File: config.mk
export PLATFORM = asap7
export DESIGN_NAME = alu_cmd_sequencer
export DESIGN_NICKNAME = d
export VERILOG_FILES = /design/src/rtl/alu_seq_pkg.sv /design/src/rtl/seq_prog_mem.sv /design/src/rtl/alu_cmd_sequencer.sv
export SDC_FILE = /design/constraint.sdc
export NUM_CORES = 1
export LEC_CHECK = 0
export BUFFER_PORTS_ARGS = -buffer_cell BUFx4_ASAP7_75t_R
export CORE_MARGIN = 2
export CORE_UTILIZATION = 42
export CORNER = BC
export DETAILED_ROUTE_END_ITERATION = 10
export GPL_ROUTABILITY_DRIVEN = 0
export GPL_TIMING_DRIVEN = 0
export PLACE_DENSITY = 0.69
export SYNTH_ARGS = -nofsm -noshare
export SYNTH_HDL_FRONTEND = slang
export SYNTH_SLANG_ARGS = --single-unit
export TNS_END_PERCENT = 5
File: constraint.sdc
# times in ps, capacitances in fF
create_clock -name clk -period 280 [get_ports clk]
set_input_delay 28 -clock clk [delete_from_list [all_inputs] [get_ports clk]]
set_output_delay 28 -clock clk [all_outputs]
set_load 0.5 [all_outputs]
File: src/rtl/alu_seq_pkg.sv
// Shared state type and command-word layout for the ALU command sequencer.
// Command word: {ALU_OP[12:10], W_Addr[9:5], R_Addr_B[4:0]}.
package alu_seq_pkg;

    localparam int CMD_W          = 13;
    localparam int OP_W           = 3;
    localparam int FIELD_ADDR_W   = 5;
    localparam int ADDR_W_DEFAULT = 5;
    localparam int OP_LSB         = 10;
    localparam int WA_LSB         = 5;
    localparam int RB_LSB         = 0;

    typedef enum logic [1:0] {
        ST_IDLE = 2'd0,
        ST_RUN  = 2'd1,
        ST_DONE = 2'd2
    } seq_state_e;

    function automatic logic [OP_W-1:0] cmd_op(input logic [CMD_W-1:0] cmd);
        return cmd[OP_LSB +: OP_W];
    endfunction

    function automatic logic [FIELD_ADDR_W-1:0] cmd_waddr(input logic [CMD_W-1:0] cmd);
        return cmd[WA_LSB +: FIELD_ADDR_W];
    endfunction

    function automatic logic [FIELD_ADDR_W-1:0] cmd_raddr_b(input logic [CMD_W-1:0] cmd);
        return cmd[RB_LSB +: FIELD_ADDR_W];
    endfunction

endpackage

File: src/rtl/seq_prog_mem.sv
// Program store for the sequencer: DEPTH x CMD_W, synchronous write,
// asynchronous read so the next command can be registered in the same cycle.
module seq_prog_mem
    import alu_seq_pkg::*;
#(
    parameter int DEPTH = 16
) (
    input  logic                     clk,
    input  logic                     we,
    input  logic [$clog2(DEPTH)-1:0] waddr,
    input  logic [CMD_W-1:0]         wdata,
    input  logic [$clog2(DEPTH)-1:0] raddr,
    output logic [CMD_W-1:0]         rdata
);

    logic [CMD_W-1:0] mem_q [DEPTH];

    // NOTE: no reset on the array; program contents survive Reset and it maps onto plain RAM/regfile cells.
    always_ff @(posedge clk) begin
        if (we) begin
            mem_q[waddr] <= wdata;
        end
    end

    assign rdata = mem_q[raddr];

endmodule

File: src/rtl/alu_cmd_sequencer.sv
// Start/busy/done command sequencer feeding the register-file/ALU datapath.
// Optional build macro SEQ_HALT_ON_OF_EN: abort the run after a write that flags overflow.
module alu_cmd_sequencer
    import alu_seq_pkg::*;
#(
    parameter int PROG_DEPTH = 16,
    parameter int ADDR_W     = ADDR_W_DEFAULT
) (
    input  logic                          clk,
    input  logic                          Reset,
    input  logic                          prog_we,
    input  logic [$clog2(PROG_DEPTH)-1:0] prog_addr,
    input  logic [CMD_W-1:0]              prog_data,
    input  logic [$clog2(PROG_DEPTH):0]   prog_len,
    input  logic                          start,
    input  logic                          OF,
    input  logic                          ZF,
    output logic [ADDR_W-1:0]             R_Addr_A,
    output logic [ADDR_W-1:0]             R_Addr_B,
    output logic [ADDR_W-1:0]             W_Addr,
    output logic [OP_W-1:0]               ALU_OP,
    output logic                          Write_Reg,
    output logic                          busy,
    output logic                          done,
    output logic [$clog2(PROG_DEPTH):0]   pc,
    output logic                          of_seen,
    output logic                          zf_last,
    output logic                          halted
);

    localparam int PA_W = $clog2(PROG_DEPTH);
    localparam int PC_W = PA_W + 1;
    localparam logic [PC_W-1:0] DEPTH_C = PC_W'(PROG_DEPTH);

    seq_state_e        state_q, state_d;
    logic [PC_W-1:0]   pc_q, pc_d;
    logic [PC_W-1:0]   len_q, len_d;
    logic [ADDR_W-1:0] r_addr_a_q, r_addr_a_d;
    logic [ADDR_W-1:0] r_addr_b_q, r_addr_b_d;
    logic [ADDR_W-1:0] w_addr_q, w_addr_d;
    logic [OP_W-1:0]   alu_op_q, alu_op_d;
    logic              write_reg_q, write_reg_d;
    logic              of_seen_q, of_seen_d;
    logic              zf_last_q, zf_last_d;
    logic              halted_q, halted_d;

    logic [PC_W-1:0]   len_sat;
    logic              mem_we;
    logic [PA_W-1:0]   rd_addr;
    logic [CMD_W-1:0]  rd_data;
    logic              halt_req;

`ifdef SEQ_HALT_ON_OF_EN
    assign halt_req = OF;
`else
    assign halt_req = 1'b0;
`endif

    assign len_sat = (prog_len > DEPTH_C) ? DEPTH_C : prog_len;
    assign mem_we  = prog_we && (state_q == ST_IDLE);

    // Read one entry ahead of pc so the next command lands in the output registers on time.
    assign rd_addr = (state_q == ST_RUN) ? (pc_q[PA_W-1:0] + PA_W'(1)) : '0;

    seq_prog_mem #(
        .DEPTH (PROG_DEPTH)
    ) u_prog_mem (
        .clk   (clk),
        .we    (mem_we),
        .waddr (prog_addr),
        .wdata (prog_data),
        .raddr (rd_addr),
        .rdata (rd_data)
    );

    always_comb begin
        // NOTE: every _d gets a default first, so no path through the case leaves a latch behind.
        state_d     = state_q;
        pc_d        = pc_q;
        len_d       = len_q;
        of_seen_d   = of_seen_q;
        zf_last_d   = zf_last_q;
        halted_d    = halted_q;
        r_addr_a_d  = '0;
        r_addr_b_d  = '0;
        w_addr_d    = '0;
        alu_op_d    = '0;
        write_reg_d = 1'b0;

        case (state_q)
            ST_IDLE: begin
                if (start) begin
                    if (len_sat == '0) begin
                        state_d = ST_DONE;
                    end else begin
                        state_d     = ST_RUN;
                        len_d       = len_sat;
                        pc_d        = '0;
                        of_seen_d   = 1'b0;
                        zf_last_d   = 1'b0;
                        halted_d    = 1'b0;
                        alu_op_d    = cmd_op(rd_data);
                        w_addr_d    = ADDR_W'(cmd_waddr(rd_data));
                        r_addr_a_d  = ADDR_W'(cmd_waddr(rd_data));
                        r_addr_b_d  = ADDR_W'(cmd_raddr_b(rd_data));
                        write_reg_d = 1'b1;
                    end
                end
            end

            ST_RUN: begin
                of_seen_d = of_seen_q | OF;
                zf_last_d = ZF;
                pc_d      = pc_q + PC_W'(1);
                if ((pc_d == len_q) || halt_req) begin
                    state_d  = ST_DONE;
                    halted_d = halt_req;
                end else begin
                    // Chain through the accumulator: A reads what the previous command wrote.
                    alu_op_d    = cmd_op(rd_data);
                    w_addr_d    = ADDR_W'(cmd_waddr(rd_data));
                    r_addr_a_d  = w_addr_q;
                    r_addr_b_d  = ADDR_W'(cmd_raddr_b(rd_data));
                    write_reg_d = 1'b1;
                end
            end

            ST_DONE: begin
                state_d = ST_IDLE;
            end

            default: begin
                state_d = ST_IDLE;
            end
        endcase
    end

    always_ff @(posedge clk or posedge Reset) begin
        if (Reset) begin
            state_q     <= ST_IDLE;
            pc_q        <= '0;
            len_q       <= '0;
            r_addr_a_q  <= '0;
            r_addr_b_q  <= '0;
            w_addr_q    <= '0;
            alu_op_q    <= '0;
            write_reg_q <= 1'b0;
            of_seen_q   <= 1'b0;
            zf_last_q   <= 1'b0;
            halted_q    <= 1'b0;
        end else begin
            state_q     <= state_d;
            pc_q        <= pc_d;
            len_q       <= len_d;
            r_addr_a_q  <= r_addr_a_d;
            r_addr_b_q  <= r_addr_b_d;
            w_addr_q    <= w_addr_d;
            alu_op_q    <= alu_op_d;
            write_reg_q <= write_reg_d;
            of_seen_q   <= of_seen_d;
            zf_last_q   <= zf_last_d;
            halted_q    <= halted_d;
        end
    end

    assign R_Addr_A  = r_addr_a_q;
    assign R_Addr_B  = r_addr_b_q;
    assign W_Addr    = w_addr_q;
    assign ALU_OP    = alu_op_q;
    assign Write_Reg = write_reg_q;
    assign busy      = (state_q == ST_RUN);
    assign done      = (state_q == ST_DONE);
    assign pc        = pc_q;
    assign of_seen   = of_seen_q;
    assign zf_last   = zf_last_q;
    assign halted    = halted_q;

endmodule

==> flow_summary_export.csv, run 1 <==
group,metric,value,unit
detailed_routing,antenna_left,0,
critical_path,cells_along_the_critical_path,"INVx1 -> OR3x2 -> BUFx2 -> OA22x2 -> OA211x2 -> OR4x1 -> OAI22x1",
synthesis,syn_inst,1060,
critical_path,worst_path_max_delay_cell,"DFFASRHQNx1_ASAP7_75t_R",
detailed_routing,dr_vias,11123,
power_and_ir_drop,leakage,99.6,nW
finish,instances_no_fill,1380,
clock_tree,numClockSinks,241,
critical_path,endpoint_kind_of_the_worst_setup_timing_path,"flop",
synthesis,postSynth.asyncResetShare,13.7,%
critical_path,arrival,334,ps
placement,dp.final_hpwl,2770,um
clock_tree,worstSkewPairLatency,77,ps
sta,finalCriticalPeriod,274,ps
clock_tree,cts.root.buffer_cell,"BUFx4_ASAP7_75t_R",
worst_hold_path,worst_hold_path_type,"primary input to flop",
finish,area_growth_syn_to_layout,13.7,%
placement,cell_area_after_placement,164,um2
grt,grt_usage,8.72,%
sta,setup_total_negative_slack,0,ps
synthesis,synth_top_cell_area_share,39.7,%
critical_path,setup.worst_path.class,"flop to flop",
finish,n_antenna_cell,0,
sta,hold_viol_final,0,
floorplanning,top_level_ports,57,
run,maxCapViolations,0,
clock_tree,cts.htree.levels,1,
synthesis,synth_cell_types,36,
detailed_routing,initialDrtViolationCount,228,
critical_path,worstSetupStartpointType,"flop",
clock_tree,cts_tree,"done",
detailed_routing,wl_per_cell,2.91,um
synthesis,synth-seq-area-share,47.8,%
sta,slew_violations,0,
floorplanning,coreArea,359,um2
synthesis,yosys.cell_count.top_type,"DFFHQNx1_ASAP7_75t_R",
floorplanning,die_area,533,um2
detailed_routing,detail_route.wirelength,4010,um
power_and_ir_drop,powerDensity,39300,nW/um2
power_and_ir_drop,worst_ir_drop_vdd,7.19,mV
sta,timing.fmax,3.66,GHz
critical_path,worst-path-max-fanout,10,
floorplanning,chipHeight,23.1,um
floorplanning,horizontal_die_dimension,23.1,um
synthesis,syn_avg_cell_area,0.144,um2
sta,timing.final.ws_setup,6.46,ps
synthesis,synthDominantAreaCellType,"DFFHQNx1_ASAP7_75t_R",
sta,setup_violations,0,
clock_tree,number_of_buffers_on_the_longest_clock_path,3,
synthesis,synthTopCellsByArea,"DFFHQNx1_ASAP7_75t_R 40%, DFFASRHQNx1_ASAP7_75t_R 8.2%, OA21x2_ASAP7_75t_R 7.5%, NAND2x1_ASAP7_75t_R 6.9%, AO21x1_ASAP7_75t_R 6.6%",
finish,drive_gt1_share,40.2,%
finish,nets,1253,
sta,max-slew-margin-rel,36.4,%
critical_path,timing.critical_path.required,341,ps
sta,rsz0062_at_grt,"no",
floorplanning,row_count,70,
detailed_routing,viasPerCell,8.06,
detailed_routing,drt-pass1-iter-count,4,
sta,layout_worst_path_cycle_share,97.7,%
critical_path,cp_slowest_stage_delay,62,ps
run_status,result_of_the_run,"complete, no violations",
grt,grt_first_pass_wirelength,5790,um
sta,skew,7.35,ps
synthesis,synth_ff_type,"DFFHQNx1_ASAP7_75t_R",
synthesis,post_synthesis_register_bit_count,241,
critical_path,buffers_inverters_on_critical_path,2,
placement,place.detailed.instances,1285,
sta,worst_pin_slew,204,ps
clock_tree,numCtsBuffers,27,
grt,maximum_number_of_pins_on_one_net_before_global_route_repair,34,
placement,place.port_buffers,53,
grt,globalRoute.totalOverflow,0,
synthesis,synth.yosys.warnings,1,
floorplanning,initial_core_util,42.6,%
detailed_routing,post-route-drc-count,0,
placement,pre_cts_slack,11.8,ps
synthesis,synth.cells.most_frequent,"208 x DFFHQNx1_ASAP7_75t_R, 120 x NAND2x1_ASAP7_75t_R, 115 x AO21x1_ASAP7_75t_R",
synthesis,mappedNetlistArea,153,um2
finish,utilization,48.4,%
clock_tree,path_clk_slew,12,ps
finish,design_area,174,um2
critical_path,worst_path_dominant_cell_family,"simple AND/OR/NAND/NOR gates",
grt,grt_pass1_vias,9730,
[state kept, by name (all words and copies together), names as in the netlist]
| register | cells |
|---|---|
| u_prog_mem.mem_q | 208 |
| R_Addr_A | 5 |
| R_Addr_B | 5 |
| W_Addr | 5 |
| len_q | 5 |
| pc | 5 |
| ALU_OP | 3 |
| state_q | 2 |
| Write_Reg | 1 |
| of_seen | 1 |
| zf_last | 1 |
[routing by layer]
metal | GRT usage (%) | vias up | wire [um]
M1 | - | 4013 | -
M2 | 20.1 | 6286 | 1510
M3 | 18.5 | 727 | 1990
M4 | 1.41 | 95 | 384
M5 | 2.01 | 2 | 121
M6 | 0 | 0 | 2
M7 | 0 | - | 0
[report_power, final]
part           internal, mW  total [mW]  switching [mW]
logic                  1.69        2.94            1.25
clock network         0.540       0.998           0.458
registers              2.45        2.89           0.438
total                  4.68        6.83            2.15
[layout by cell type, fill, tap and decap left out, drive strengths merged, types with 19 or more instances in the layout]
master,count
BUF,233
DFFHQN,208
AO21,115
DFFASRHQN,33
OA22,68
NOR2,105
OA222,30
NAND2,120
OA211,22
INV,50
AND3,19
TIEHI,33
OA21,113
[repair_timing]
action,in CTS,in global routing
gates resized for setup,1,1
hold endpoints to repair,87,6
setup buffers,0,2
setup endpoints to repair,1,2
hold buffers,46,3
pin swaps,0,1
[path summary, 6_finish.rpt]
path,startpoint,endpoint,slack [ps],depth (start not counted)
worst max-delay path,state_q[1]$_DFFE_PP0P_,R_Addr_A[4]$_DFF_PP0_,6,7
worst min-delay path,start,R_Addr_A[4]$_DFF_PP0_,2,4
worst max register to register,state_q[1]$_DFFE_PP0P_,R_Addr_A[4]$_DFF_PP0_,6,7
worst min register to register,W_Addr[4]$_DFF_PP0_,R_Addr_A[4]$_DFF_PP0_,39,1
max in group asynchronous,Reset,R_Addr_A[0]$_DFF_PP0_,238,2
min in group asynchronous,Reset,len_q[3]$_DFFE_PP0P_,12,2
[cell type report]
class | instances | area (um2)
sequential | 241 | 73.2
multi-input combinational | 682 | 71.0
tie | 34 | 1.49
buffer | 88 | 6.66
clock inverter | 3 | 0.175
clock buffer | 41 | 6.05
tap | 140 | 4.08
timing repair buffer | 104 | 9.16
inverter | 47 | 2.11
fill | 1825 | 185
[through the flow]
step                      power (mW)  hold WS [ps]
after detailed placement        5.80          38.9
after global placement          5.79          38.9
after floorplan                 5.28          31.6
after global routing            7.00         0.369
final                           6.83          2.20
after CTS                       6.79        0.0103
[worst reg2reg max path: cells and delay by family, from the launching register on]
kind	cells	stage delay [ps]
buffers and inverters	2	57
AO/OA/AOI/OAI	3	67
flip-flops	1	62
AND/OR/NAND/NOR	2	73
[cells by family (layout without fill, tap and decap cells)]
group	count (synthesis)	in the layout	synth area share, %
AO/OA/AOI/OAI	385	385	28.9
AND/OR/NAND/NOR	292	292	16.9
flip-flops	241	241	47.8
buffers and inverters	135	283	5.74
XOR/XNOR	5	5	0.524
other	2	34	0.0572
Power figures use the tool's default switching activity.
==> inputs of run 2 (changes only) <==
--- a/config.mk
+++ b/config.mk
@@ -5,6 +5,7 @@
 export SDC_FILE = /design/constraint.sdc
 export NUM_CORES = 1
 export LEC_CHECK = 0
+export ABC_AREA = 1
 export BUFFER_PORTS_ARGS = -buffer_cell BUFx4_ASAP7_75t_R
 export CORE_MARGIN = 2
 export CORE_UTILIZATION = 42
==> constraint.sdc (replaced) <==
# times in ps, capacitances in fF
create_clock -name clk -period 280 [get_ports clk]
set_input_delay 14 -clock clk [delete_from_list [all_inputs] [get_ports clk]]
set_output_delay 14 -clock clk [all_outputs]
set_load 0.5 [all_outputs]
==> run 2 against run 1 <==
Core utilization grew 0.69 points. Routed wire length grew 20%. Critical path depth grew 3. Combinational power grew 24%. Clock skew shrank 0.72 ps. Sequential share of layout area shrank 7.2 points. Design area grew 21%. Maximum frequency shrank 1.2%. Clock-buffer cell count grew 8. Sequential power shrank 8.7%. First-iteration DRC count shrank 27%. Highest routed layer is now M5.
==> flow_summary_export.csv, run 2 <==
group,metric,value,unit
detailed_routing,initialDrtViolationCount,167,
grt,grt_first_pass_wirelength,7110,um
grt,globalRoute.totalOverflow,0,
sta,slew_violations,0,
synthesis,synthTopCellsByArea,"DFFHQNx1_ASAP7_75t_R 33%, NOR2x1_ASAP7_75t_R 12%, NAND2x1_ASAP7_75t_R 8.9%, AO21x1_ASAP7_75t_R 7.9%, OAI21x1_ASAP7_75t_R 7.2%",
synthesis,postSynth.asyncResetShare,13.7,%
clock_tree,numCtsBuffers,28,
grt,m4_usage,2.11,%
sta,layout_worst_path_cycle_share,98.9,%
sta,setup_total_negative_slack,0,ps
synthesis,synth.yosys.warnings,1,
detailed_routing,wl_per_cell,2.57,um
finish,n_antenna_cell,0,
grt,maximum_number_of_pins_on_one_net_before_global_route_repair,34,
floorplanning,coreArea,428,um2
clock_tree,worstSkewPairLatency,78,ps
detailed_routing,post-route-drc-count,0,
detailed_routing,antenna_left,0,
finish,drive_gt1_share,21.8,%
sta,timing.fmax,3.61,GHz
power_and_ir_drop,worst_ir_drop_vdd,13.8,mV
finish,largest_register_ffs,208,
run,maxCapViolations,0,
clock_tree,path_clk_slew,13,ps
sta,hold_viol_final,0,
sta,finalCriticalPeriod,277,ps
synthesis,synth-seq-area-share,39.8,%
grt,grt_pass1_vias,11960,
clock_tree,number_of_buffers_on_the_longest_clock_path,3,
finish,layout_common_cells,"250 x NOR2x1_ASAP7_75t_R, 220 x INVx1_ASAP7_75t_R, 208 x DFFHQNx1_ASAP7_75t_R, 185 x NAND2x1_ASAP7_75t_R, 173 x BUFx2_ASAP7_75t_R",
clock_tree,cts.root.buffer_cell,"BUFx4_ASAP7_75t_R",
floorplanning,die_area,621,um2
grt,globalRoute.busiestLayer,"M2",
finish,area_growth_syn_to_layout,14.2,%
grt,use_m3,19.0,%
synthesis,synth_cell_types,30,
synthesis,mappedNetlistArea,184,um2
floorplanning,horizontal_die_dimension,24.9,um
finish,largest-register,"u_prog_mem.mem_q",
synthesis,synth_top_cell_area_share,33.0,%
synthesis,post_synthesis_register_bit_count,241,
finish,layout_commonest_cell,"NOR2x1_ASAP7_75t_R",
power_and_ir_drop,leakage,120,nW
critical_path,timing.critical_path.required,340,ps
critical_path,worst-path-max-fanout,10,
floorplanning,chipHeight,24.9,um
grt,gr-usage-m2,22.2,%
detailed_routing,detail_route.wirelength,4840,um
clock_tree,numClockSinks,241,
sta,rsz0062_at_grt,"yes",
power_and_ir_drop,totalPowerFinal,7.35,mW
detailed_routing,drt-pass1-iter-count,4,
finish,nets,1738,
synthesis,syn_avg_cell_area,0.123,um2
detailed_routing,dr_vias,13422,
run_status,result_of_the_run,"complete, no violations",
sta,skew,6.63,ps
detailed_routing,viasPerCell,7.13,
grt,grt_usage,9.25,%
critical_path,endpoint_kind_of_the_worst_setup_timing_path,"flop",
placement,place.port_buffers,55,
synthesis,synthDominantAreaCellType,"DFFHQNx1_ASAP7_75t_R",
synthesis,synth_ff_type,"DFFHQNx1_ASAP7_75t_R",
worst_hold_path,worst_hold_path_type,"primary input to flop",
synthesis,synth.cells.most_frequent,"250 x NOR2x1_ASAP7_75t_R, 220 x INVx1_ASAP7_75t_R, 208 x DFFHQNx1_ASAP7_75t_R",
floorplanning,top_level_ports,57,
placement,dp.final_hpwl,3380,um
sta,setup_violations,0,
synthesis,yosys.cell_count.top_type,"NOR2x1_ASAP7_75t_R",
synthesis,syn_inst,1492,
floorplanning,row_count,76,
clock_tree,cts_tree,"done",
critical_path,worstSetupStartpointType,"flop",
clock_tree,cts.htree.levels,1,
sta,worst_pin_slew,200,ps
power_and_ir_drop,powerDensity,35000,nW/um2
sta,max-slew-margin-rel,37.4,%
critical_path,setup.worst_path.class,"flop to flop",
floorplanning,initial_core_util,43.0,%
critical_path,arrival,337,ps
run 2: critical path, stage by stage (launching register included):
cell,delay (ps)
DFFASRHQNx1_ASAP7_75t_R,55
INVx1_ASAP7_75t_R,19
NOR2x2_ASAP7_75t_R,23
NAND2x2_ASAP7_75t_R,32
BUFx2_ASAP7_75t_R,41
NOR2x1_ASAP7_75t_R,15
OAI21x1_ASAP7_75t_R,13
NOR2x1_ASAP7_75t_R,10
NOR2x1_ASAP7_75t_R,16
NOR2x1_ASAP7_75t_R,18
NOR2x1_ASAP7_75t_R,10
run 2: layout make-up:
class                      instances  area, um2
multi-input combinational        929       93.1
inverter                         225       9.94
fill                            2218        218
clock inverter                     2      0.102
tie                               34       1.49
timing repair buffer             156       13.1
tap                              152       4.43
clock buffer                      49       6.94
buffer                            95       7.70
sequential                       241       73.2
run 2: power by group:
part           internal (mW)  leakage (nW)  switching (mW)
logic                   1.40          78.5            2.23
clock network          0.601          5.76           0.478
registers               2.38          35.9           0.258
total                   4.38           120            2.97
run 2: worst paths after layout:
kind,start,end,slack [ps],depth (start not counted)
worst min-delay path,prog_addr[3],u_prog_mem.mem_q[10][6]$_DFFE_PP_,3,5
min in group asynchronous,Reset,R_Addr_B[0]$_DFF_PP0_,4,3
worst min register to register,pc[2]$_DFFE_PP0P_,pc[2]$_DFFE_PP0P_,45,1
worst max register to register,state_q[1]$_DFFE_PP0P_,ALU_OP[2]$_DFF_PP0_,3,10
max in group asynchronous,Reset,R_Addr_A[3]$_DFF_PP0_,240,3
worst max-delay path,state_q[1]$_DFFE_PP0P_,ALU_OP[2]$_DFF_PP0_,3,10
run 2: repair_timing:
action / 4_1_cts / 5_1_grt
pin swaps: 1 / 1
resized for setup: 0 / 10
hold buffers: 91 / 2
endpoints found under the setup margin: 4 / 12
setup buffers: 3 / 5
hold endpoints to repair: 116 / 6
run 2: through the flow:
step	cell area (um2)	setup WS [ps]	cells	hold slack, ps	utilization (%)
6_report	210	3.18	1883	2.90	49.1
5_1_grt	210	-3.77	1883	0.730	49.1
4_1_cts	209	3.04	1876	0.0766	48.9
3_5_place_dp	195	-8.39	1731	32.4	45.6
3_3_place_gp	195	-6.39	1731	32.8	45.6
2_1_floorplan	185	45.2	1524	13.5	-
run 2: per-layer routing:
| metal | share of wire [%] | wire, um |
|---|---|---|
| M4 | 10 | 497 |
| M2 | 39 | 1890 |
| M3 | 48 | 2330 |
| M5 | 2.5 | 121 |
| M7 | 0 | 0 |
| M6 | 0 | 0 |
run 2: kinds of logic (layout without fill, tap and decap cells):
kind of cell | count (synthesis) | after routing | share of synthesized area (%)
other | 2 | 34 | 0.0476
AO/OA/AOI/OAI | 428 | 428 | 24.8
buffers and inverters | 320 | 527 | 9.52
XOR/XNOR | 3 | 3 | 0.262
flip-flops | 241 | 241 | 39.8
AND/OR/NAND/NOR | 498 | 498 | 25.5
